[config.mk]
export PLATFORM = ihp-sg13g2
export DESIGN_NAME = sclk_burst_ctrl
export DESIGN_NICKNAME = d
export VERILOG_FILES = /design/src/rtl/sclk_burst_ctrl.sv
export SDC_FILE = /design/constraint.sdc
export NUM_CORES = 1
export LEC_CHECK = 0
export ABC_AREA = 1
export BUFFER_PORTS_ARGS = -buffer_cell sg13g2_buf_2
export CORE_AREA = 20 20 90 110
export DETAILED_ROUTE_END_ITERATION = 6
export DIE_AREA = 0 0 110 130
export PLACE_DENSITY = 0.66
export REMOVE_ABC_BUFFERS = 1
export SLEW_MARGIN = 20
export SYNTH_ARGS = -nofsm -noshare
export SYNTH_HDL_FRONTEND = slang
export SYNTH_SLANG_ARGS = --single-unit
[constraint.sdc]
create_clock -name inClk -period 2.6 [get_ports inClk]
set_input_delay 0.26 -clock inClk [delete_from_list [all_inputs] [get_ports inClk]]
set_output_delay 0.26 -clock inClk [all_outputs]
set_load 0.01 [all_outputs]
[src/rtl/sclk_burst_ctrl.sv]
// Serial-clock burst generator: SETUP, then alternating HIGH/LOW phases of DIV/2 cycles, then TAIL.
// Define SCLK_CPOL_HIGH_EN for an sclk that idles high; the default build idles low.
module sclk_burst_ctrl #(
  parameter int DIV   = 4,
  parameter int CNT_W = 16
) (
  input  logic       inClk,
  input  logic       inResetN,
  input  logic       start,
  input  logic [4:0] bitCount,
  input  logic       abort,
  output logic       busy,
  output logic       done,
  output logic       sclk,
  output logic       shiftEn,
  output logic       sampleEn
);

  // state | meaning
  // IDLE  | waiting for start; done pulses here after a normal burst
  // SETUP | lead-in phase, first data bit presented
  // HIGH  | sclk at active level, data sampled on entry
  // LOW   | sclk at idle level, next data bit presented on entry
  // TAIL  | trailing idle phase after the last bit
  typedef enum logic [2:0] {IDLE, SETUP, HIGH, LOW, TAIL} stateT;

`ifdef SCLK_CPOL_HIGH_EN
  localparam logic SCLK_IDLE = 1'b1;
`else
  localparam logic SCLK_IDLE = 1'b0;
`endif
  localparam logic SCLK_ACTIVE = ~SCLK_IDLE;
  localparam logic [CNT_W-1:0] PHASE_LAST = CNT_W'(DIV / 2 - 1);

  stateT            state, stateNext;
  logic [CNT_W-1:0] phaseCnt, phaseCntNext;
  logic [4:0]       remaining, remainingNext;
  logic             phaseEnd;
  logic             busyNext, doneNext, sclkNext, shiftEnNext, sampleEnNext;

  assign phaseEnd = (phaseCnt == PHASE_LAST);

  always_ff @(posedge inClk or negedge inResetN) begin
    if (!inResetN) begin
      state     <= IDLE;
      phaseCnt  <= '0;
      remaining <= '0;
      busy      <= 1'b0;
      done      <= 1'b0;
      sclk      <= SCLK_IDLE;
      shiftEn   <= 1'b0;
      sampleEn  <= 1'b0;
    end else begin
      state     <= stateNext;
      phaseCnt  <= phaseCntNext;
      remaining <= remainingNext;
      busy      <= busyNext;
      done      <= doneNext;
      sclk      <= sclkNext;
      shiftEn   <= shiftEnNext;
      sampleEn  <= sampleEnNext;
    end
  end

  always_comb begin
    stateNext     = state;
    phaseCntNext  = phaseEnd ? '0 : phaseCnt + CNT_W'(1);
    remainingNext = remaining;
    doneNext      = 1'b0;

    unique case (state)
      IDLE: begin
        phaseCntNext = '0;
        if (start && !abort && (bitCount != 5'd0)) begin
          stateNext     = SETUP;
          remainingNext = bitCount;
        end
      end
      SETUP: if (phaseEnd) stateNext = HIGH;
      HIGH: begin
        if (phaseEnd) begin
          remainingNext = remaining - 5'd1;
          stateNext     = (remaining == 5'd1) ? TAIL : LOW;
        end
      end
      LOW:  if (phaseEnd) stateNext = HIGH;
      TAIL: begin
        if (phaseEnd) begin
          stateNext = IDLE;
          doneNext  = 1'b1;
        end
      end
      default: stateNext = IDLE;
    endcase

    // abort overrides everything, including the done that TAIL would raise
    if (abort && (state != IDLE)) begin
      stateNext    = IDLE;
      phaseCntNext = '0;
      doneNext     = 1'b0;
    end

    // outputs are decoded from the next state so they land in the flops aligned with it
    busyNext     = (stateNext != IDLE);
    shiftEnNext  = (phaseCntNext == '0) && ((stateNext == SETUP) || (stateNext == LOW));
    sampleEnNext = (phaseCntNext == '0) && (stateNext == HIGH);
    sclkNext     = (stateNext == HIGH) ? SCLK_ACTIVE : SCLK_IDLE;
  end

endmodule

==> impl_metrics.yaml, run 1 <==
clocking:
  cts_setup_buffers: 0
  cts_root_buf: "buf_4"
  clk_latency_ns: 0.22
  holdBufCountCts: 0
  cts_tree: "done"
  clk_path_buf_depth: 2
  htreeDepth: 3
  cts_resized: 0
  cts_buffers: 9
  clock_sinks: 29
  clk_pin_slew_ns: 0.04
grt:
  grt_pass1_wl_mm: 7.83
  grt_max_degree: 9
  grt_util_metal3: 0.0693
  first_global_vias: 1315
  gr-usage-metal4: 0
  grt_usage: 0.0502
  antenna_found_initial: 0
  gr-usage-metal2: 0.141
  grt-busiest-layer: "Metal2"
  grt_overflow: 0
critical_path:
  worstSetupPathType: "reg2reg"
  worstPathRequired_ns: 2.68
  crit_path_end_kind: "flip-flop"
  start_kind: "flip-flop"
  crit_fanout: 7
  crit_arrival_ns: 1.95
synthesis:
  synth_comb_area_leader: "simple AND/OR/NAND/NOR gates"
  post-synth-top-count-cell: "inv_1"
  ys_top_cells_by_area: "dfrbpq_1 51%, inv_1 6.9%, nand3_1 5.9%, nand2_1 5.7%, nor2_1 4.4%"
  syn-instance-count: 188
  synthTopCellsByCount: "35 x inv_1, 29 x dfrbpq_1, 22 x nand2_1"
  yosys.cell_types.count: 23
  synthXorXnorAreaFrac: 0
  ys_ff_latch: 29
  syn_avg_cell_area_um2: 14.8
  syn_area_um2: 2780
  synth.top_cell.area_share: 0.511
  synthMuxAreaShare: 0
  synth-simple-area-share: 0.351
  yosysWarnings: 1
  seq_area_frac_synth: 0.511
  yosysTopAreaCell: "dfrbpq_1"
  synthFlopType: "dfrbpq_1"
  synth_compound_area_frac: 0.0555
flow_run:
  maxCapViolCount: 0
routing:
  wl_per_cell_um: 21.7
  wl_metal3_mm: 1.76
  ant_nets: 0
  dr.first_iter.drc_count: 73
  first_pass_iters: 5
  num_vias: 1319
  wirelength_mm: 4.68
  wl_metal4_um: 165
  viasPerCell: 6.11
  wl_metal2_mm: 2.76
  drc: 0
cells_and_area:
  n_fill_cell: 361
  syn_to_final_growth_pct: 10.1
  seqCellArea_um2: 1420
  multi_input_area_um2: 1130
  diodes: 0
  layout-drive-gt1-share: 0.171
  final_nets: 224
timing:
  clock.fmax_mhz: 536
  slew_viol_final: 0
  final-hold-violation-count: 0
  fin_crit_ns: 1.87
  finalSetupTns_ns: 0
  setup_viol: 0
  setup_ws_ns: 0.734
  timing.final.crit_share: 0.718
  maxSlewHeadroom: 0.855
  fin_skew_ns: 0.00250
  rsz0062_at_grt: "no"
  drv_fanout: 0
  tightest_slew_ns: 0.364
power_and_ir_drop:
  pwr-share-comb: 0.208
  p_leak_nw: 198
  intPower_w: 0.000944
  seqPwrFrac: 0.603
  p_per_area_nw_per_um2: 406
  p_sw_w: 0.000296
  ir_drop_mv: 2.89
  p_clk_frac: 0.189
  switching_share: 0.239
floorplanning:
  die_area_um2: 14300
  io_pins: 14
  rows: 23
  die-height_um: 130
  initial_core_util: 0.459
  tap_cells: 0
  die_w_um: 110
  core_um2: 6050
place:
  dpl.hpwl_mm: 3.61
  place_congestion: 0.488
  dp_slack_ns: 0.733
  io_buffers: 13
status:
  outcome: "finished, final reports clean"
hold_path:
  hp-class: "in2async"
## power groups by stage
stage	logic, W	registers [W]	clock network (W)
global route	0.000292	0.000752	0.000264
detailed placement	0.000257	0.000753	0
floorplan	0.000176	0.000750	0
finish	0.000258	0.000748	0.000234
global placement	0.000252	0.000751	0
CTS	0.000260	0.000748	0.000244
## final timing paths
check                        startpoint      endpoint  slack (ns)  cells past startpoint
max reg2reg                    state[0]       shiftEn        0.73                     12
max                            state[0]       shiftEn        0.73                     12
max in group asynchronous      inResetN   phaseCnt[8]        1.85                      3
min in group inClk                abort          done        0.29                      3
min reg2reg                remaining[4]  remaining[4]        0.32                      2
min                            inResetN  remaining[4]        0.27                      1
## through the flow
stage                     cell area (µm²)  hold WS (ns)  std cells  total power [W]   util
after CTS                            3060         0.264        216          0.00125  0.505
final                                3060         0.274        216          0.00124  0.505
after global routing                 3060         0.249        216          0.00131  0.505
after detailed placement             2910         0.307        204          0.00101  0.481
after floorplan                      2750         0.282        185         0.000926      -
after global placement               2910         0.312        204          0.00100  0.481
## worst max-delay path, stage by stage (launching register included)
cell      delay, ns
dfrbpq_1       0.21
nor3_1         0.20
nor2_1         0.17
buf_1          0.16
inv_1          0.14
nor3_1         0.08
nor3_1         0.13
nand3_1        0.11
nor3_1         0.16
nor2b_2        0.14
nor2b_2        0.11
nand2_2        0.05
nor3_1         0.08
## kinds of logic after synthesis
| group | after synthesis |
|---|---|
| buffers and inverters | 39 |
| AO/OA/AOI/OAI | 16 |
| flip-flops | 29 |
| AND/OR/NAND/NOR | 104 |
## layout make-up
type	instances	share of cell area
multi-input cells	120	0.370
repair buffers	19	0.0528
clock inverters	3	0.00534
flip-flops and latches	29	0.465
clock buffers	9	0.0427
inverters	36	0.0647
## metal layers
layer	vias up	share of wire
Metal1	696	-
Metal4	0	0.035
Metal2	579	0.59
Metal5	-	0
Metal3	44	0.38
## registers in the layout, indices dropped and copies added, names as in the netlist
signal and count:
sclk 1, shiftEn 1, sampleEn 1, state 3, phaseCnt 16, done 1, busy 1, remaining 5
## cell usage in the layout (no fill, tap or decap), drive strengths merged
| master | synthesis | layout |
|---|---|---|
| o21ai | 9 | 9 |
| nor2b | 3 | 3 |
| nand4 | 3 | 3 |
| and3 | 2 | 2 |
| nand2b | 3 | 3 |
| nand3 | 18 | 18 |
| inv | 36 | 39 |
| nand3b | 6 | 6 |
| nor4 | 3 | 3 |
| dfrbpq | 29 | 29 |
| a21oi | 3 | 3 |
| and2 | 3 | 3 |
| nor2 | 18 | 18 |
| nand2 | 26 | 26 |
| a22oi | 3 | 3 |
| nor3 | 19 | 19 |
| a21o | 1 | 1 |
| buf | 3 | 28 |
No activity file was read; power rests on OpenSTA's default activity.
==> run 2: changes to the inputs <==
clock period = 1.87 ns   (was 2.6 ns; I/O delays follow)
==> impl_metrics.yaml, run 2 (synthesis results as in run 1) <==
hold_path:
  hp-class: "in2async"
routing:
  drc: 0
  wl_metal3_mm: 1.75
  wl_per_cell_um: 20.9
  ant_nets: 0
  wirelength_mm: 4.52
  wl_metal2_mm: 2.56
  num_vias: 1283
  dr.first_iter.drc_count: 109
  wl_metal4_um: 210
  first_pass_iters: 4
  viasPerCell: 5.94
critical_path:
  worstSetupPathType: "reg2reg"
  r2r-end: "shiftEn"
  rr_worst_depth: 11
  r2r_start: "state[0]"
  crit_path_end_kind: "flip-flop"
  crit_arrival_ns: 1.76
  crit_fanout: 6
  start_kind: "flip-flop"
  rrSetupSlack_ns: 0.19
  worstPathRequired_ns: 1.96
cells_and_area:
  syn_to_final_growth_pct: 10.3
  layout_commonest_cell: "inv_1"
  largestRegisters: "phaseCnt: 16 flops, remaining: 5 flops, state: 3 flops"
  largest_reg_flops: 16
  multi_input_area_um2: 1130
  final_nets: 224
  fin_util: 0.506
  final_area_um2: 3060
  n_fill_cell: 346
  diodes: 0
  layout-drive-gt1-share: 0.181
  regMostFlops: "phaseCnt"
  seqCellArea_um2: 1420
  layout_common_cells: "38 x inv_1, 29 x dfrbpq_1, 22 x nand2_1"
grt:
  first_global_vias: 1230
  grt_overflow: 0
  grt_pass1_wl_mm: 7.47
  antenna_found_initial: 0
  grt_usage: 0.0476
  grt_max_degree: 9
floorplanning:
  tap_cells: 0
  core_um2: 6050
  die_area_um2: 14300
  die_w_um: 110
  initial_core_util: 0.459
  io_pins: 14
  die-height_um: 130
  rows: 23
clocking:
  clk_path_buf_depth: 2
  cts_root_buf: "buf_4"
  clk_latency_ns: 0.22
  cts_buffers: 9
  cts_resized: 0
  clk_pin_slew_ns: 0.04
  holdBufCountCts: 0
  cts_tree: "done"
  clock_sinks: 29
  htreeDepth: 3
  cts_setup_buffers: 0
flow_run:
  maxCapViolCount: 0
timing:
  drv_fanout: 0
  setup_ws_ns: 0.195
  maxSlewHeadroom: 0.852
  finalSetupTns_ns: 0
  timing.final.crit_share: 0.896
  final-hold-violation-count: 0
  tightest_slew_ns: 0.372
  setup_viol: 0
  fin_skew_ns: 0.00410
  slew_viol_final: 0
  fin_crit_ns: 1.68
  rsz0062_at_grt: "no"
  clock.fmax_mhz: 597
status:
  outcome: "finished, final reports clean"
power_and_ir_drop:
  pwr-share-comb: 0.208
  seqPwrFrac: 0.603
  p_sw_w: 0.000409
  p_leak_nw: 200
  switching_share: 0.237
  intPower_w: 0.00132
  p_clk_frac: 0.189
  ir_drop_mv: 4.24
  p_per_area_nw_per_um2: 563
place:
  dp_slack_ns: 0.190
  io_buffers: 13
  dpl.hpwl_mm: 3.58
  place_congestion: 0.494
  placed_cell_area_um2: 2910
==> run 2: changes by cell type in the layout (fill, tap and decap cells not counted) <==
cell	delta
buf_1	-1
buf_2	+1
nor2_1	-1
nor2_2	+1
==> run 2: per-stage QoR <==
step           cells  hold slack, ns  power, W
2_1_floorplan    185           0.282   0.00129
3_3_place_gp     204           0.315   0.00140
3_5_place_dp     204           0.310   0.00141
4_1_cts          216           0.180   0.00173
5_1_grt          216           0.176   0.00181
6_report         216           0.175   0.00172
==> run 2: critical path: stages (launching register included) <==
cell      delay [ns]
dfrbpq_1        0.21
nor3_1          0.22
nor2_2          0.14
inv_1           0.15
nor2_1          0.08
nor3_1          0.12
nand3_1         0.09
nor3_1          0.15
nor2b_2         0.14
nor2b_2         0.10
nand2_2         0.05
nor3_1          0.07
==> run 2: worst max-delay path by stage <==
stage | endpoint | start | slack, ns
2_1_floorplan | shiftEn | state[0] | 0.46
3_3_place_gp | sampleEn | state[0] | 0.20
3_5_place_dp | shiftEn | state[0] | 0.19
4_1_cts | shiftEn | state[0] | 0.17
5_1_grt | shiftEn | phaseCnt[4] | 0.01
6_report | shiftEn | state[0] | 0.19
==> run 2: power groups by stage <==
stage | combinational, W | sequential [W] | clock, W
floorplan | 0.000245 | 0.00104 | 0
global placement | 0.000351 | 0.00104 | 0
detailed placement | 0.000358 | 0.00105 | 0
CTS | 0.000359 | 0.00104 | 0.000334
global route | 0.000406 | 0.00105 | 0.000357
finish | 0.000359 | 0.00104 | 0.000326
==> run 2: layout make-up <==
cell class / count / area share
Sequential cell: 29 / 0.464
Multi-Input combinational cell: 120 / 0.370
Inverter: 36 / 0.0646
Timing Repair Buffer: 19 / 0.0533
Clock buffer: 9 / 0.0427
Clock inverter: 3 / 0.00533
==> run 2: metal layers <==
metal   GRT usage  vias to the layer above  share of wire
Metal5          0                        -              0
Metal4          0                        0          0.046
Metal3     0.0675                       49           0.39
Metal2      0.131                      541           0.57
Metal1          -                      693              -
==> run 3: changes to the inputs <==
PLACE_DENSITY = not set   (was 0.66)
PLACE_DENSITY_LB_ADDON = 0.15   (was not set)
==> impl_metrics.yaml, run 3 (synthesis results as in run 1) <==
timing:
  drv_fanout: 0
  finalSetupTns_ns: 0
  timing.final.crit_share: 0.920
  rsz0062_at_grt: "no"
  slew_viol_final: 0
  fin_skew_ns: 0.00607
  maxSlewHeadroom: 0.856
  setup_viol: 0
  fin_crit_ns: 1.72
  tightest_slew_ns: 0.361
  final-hold-violation-count: 0
  hold_slack_ns: 0.189
  clock.fmax_mhz: 581
cells_and_area:
  largestRegisters: "phaseCnt: 16 flops, remaining: 5 flops, state: 3 flops"
  syn_to_final_growth_pct: 11.7
  layout.cells.non_filler: 222
  largest_reg_flops: 16
  n_fill_cell: 358
  layout_common_cells: "38 x inv_1, 29 x dfrbpq_1, 22 x nand2_1"
  diodes: 0
  layout-drive-gt1-share: 0.171
  final_nets: 230
  layout_commonest_cell: "inv_1"
  regMostFlops: "phaseCnt"
power_and_ir_drop:
  p_total_w: 0.00173
  ir_drop_mv: 5.18
  p_leak_nw: 197
  p_per_area_nw_per_um2: 557
clocking:
  clk_latency_ns: 0.22
  clk_path_buf_depth: 2
  clock_sinks: 29
  clk_pin_slew_ns: 0.04
  cts_tree: "done"
  holdBufCountCts: 0
  cts_setup_buffers: 0
  cts_buffers: 9
  cts_root_buf: "buf_4"
  cts_resized: 0
  htreeDepth: 3
hold_path:
  min_path_cells: 3
  min_to: "done"
  hp-class: "in2reg"
  min_from: "abort"
routing:
  wirelength_mm: 4.63
  viasPerCell: 5.96
  num_vias: 1323
  first_pass_iters: 4
  drc: 0
  ant_nets: 0
  wl_per_cell_um: 20.9
  dr.first_iter.drc_count: 76
flow_run:
  maxCapViolCount: 0
grt:
  grt_pass1_wl_mm: 7.65
  grt_usage: 0.0485
  grt_max_degree: 9
  first_global_vias: 1315
  grt_overflow: 0
  antenna_found_initial: 0
floorplanning:
  io_pins: 14
  die_w_um: 110
  core_um2: 6050
  die_area_um2: 14300
  tap_cells: 0
  initial_core_util: 0.459
  die-height_um: 130
  rows: 23
critical_path:
  worstPathRequired_ns: 1.96
  r2r_start: "phaseCnt[0]"
  r2r-end: "sampleEn"
  crit_arrival_ns: 1.81
  crit_fanout: 5
  rr_worst_depth: 10
  rrSetupSlack_ns: 0.15
  worstSetupPathType: "reg2reg"
  crit_path_end_kind: "flip-flop"
  start_kind: "flip-flop"
place:
  io_buffers: 13
  place_congestion: 0.494
  dpl.hpwl_mm: 3.66
  post-place-cells: 204
status:
  outcome: "finished, final reports clean"
==> run 3: area by class of cell <==
cell class	instances	area (µm²)	share of cell area
inverters	36	198	0.0637
flip-flops and latches	29	1420	0.458
multi-input cells	120	1130	0.364
repair buffers	25	207	0.0667
clock buffers	9	131	0.0421
clock inverters	3	16.3	0.00526
==> run 3: how the worst max path moves through the flow <==
stage	start	endpoint	cells past startpoint
finish	phaseCnt[0]	sampleEn	10
global route	phaseCnt[0]	sampleEn	10
CTS	phaseCnt[0]	shiftEn	10
detailed placement	phaseCnt[0]	shiftEn	10
global placement	phaseCnt[0]	sampleEn	10
floorplan	state[0]	shiftEn	11
==> run 3: layer usage <==
layer / track usage / vias up / wire length, µm
Metal3: 0.0680 / 31 / 1830
Metal2: 0.130 / 588 / 2610
Metal4: 0.00397 / 0 / 202
Metal1: - / 704 / -
Metal5: 0 / - / 0
==> run 3: power by group <==
group	internal [W]	total (W)	switching (W)
clock network	0.000180	0.000332	0.000151
registers	0.000996	0.00104	0.0000418
logic	0.000137	0.000359	0.000222
total	0.00131	0.00173	0.000415
==> run 3: per-stage QoR <==
step	util	setup WS (ns)	area [µm²]
after global routing	0.513	0.00323	3100
final	0.513	0.149	3100
after global placement	0.481	0.221	2910
after floorplan	-	0.458	2750
after CTS	0.506	0.130	3060
after detailed placement	0.481	0.157	2910
==> run 3: critical path, stage by stage, from the launching register on <==
cell	delay, ns
dfrbpq_1	0.24
nand2_2	0.09
nor3_2	0.12
nand3_1	0.16
nor3_2	0.14
nand3_1	0.17
nor3_2	0.18
nand3_1	0.13
nand3_1	0.08
nand3b_1	0.13
nor3_1	0.12
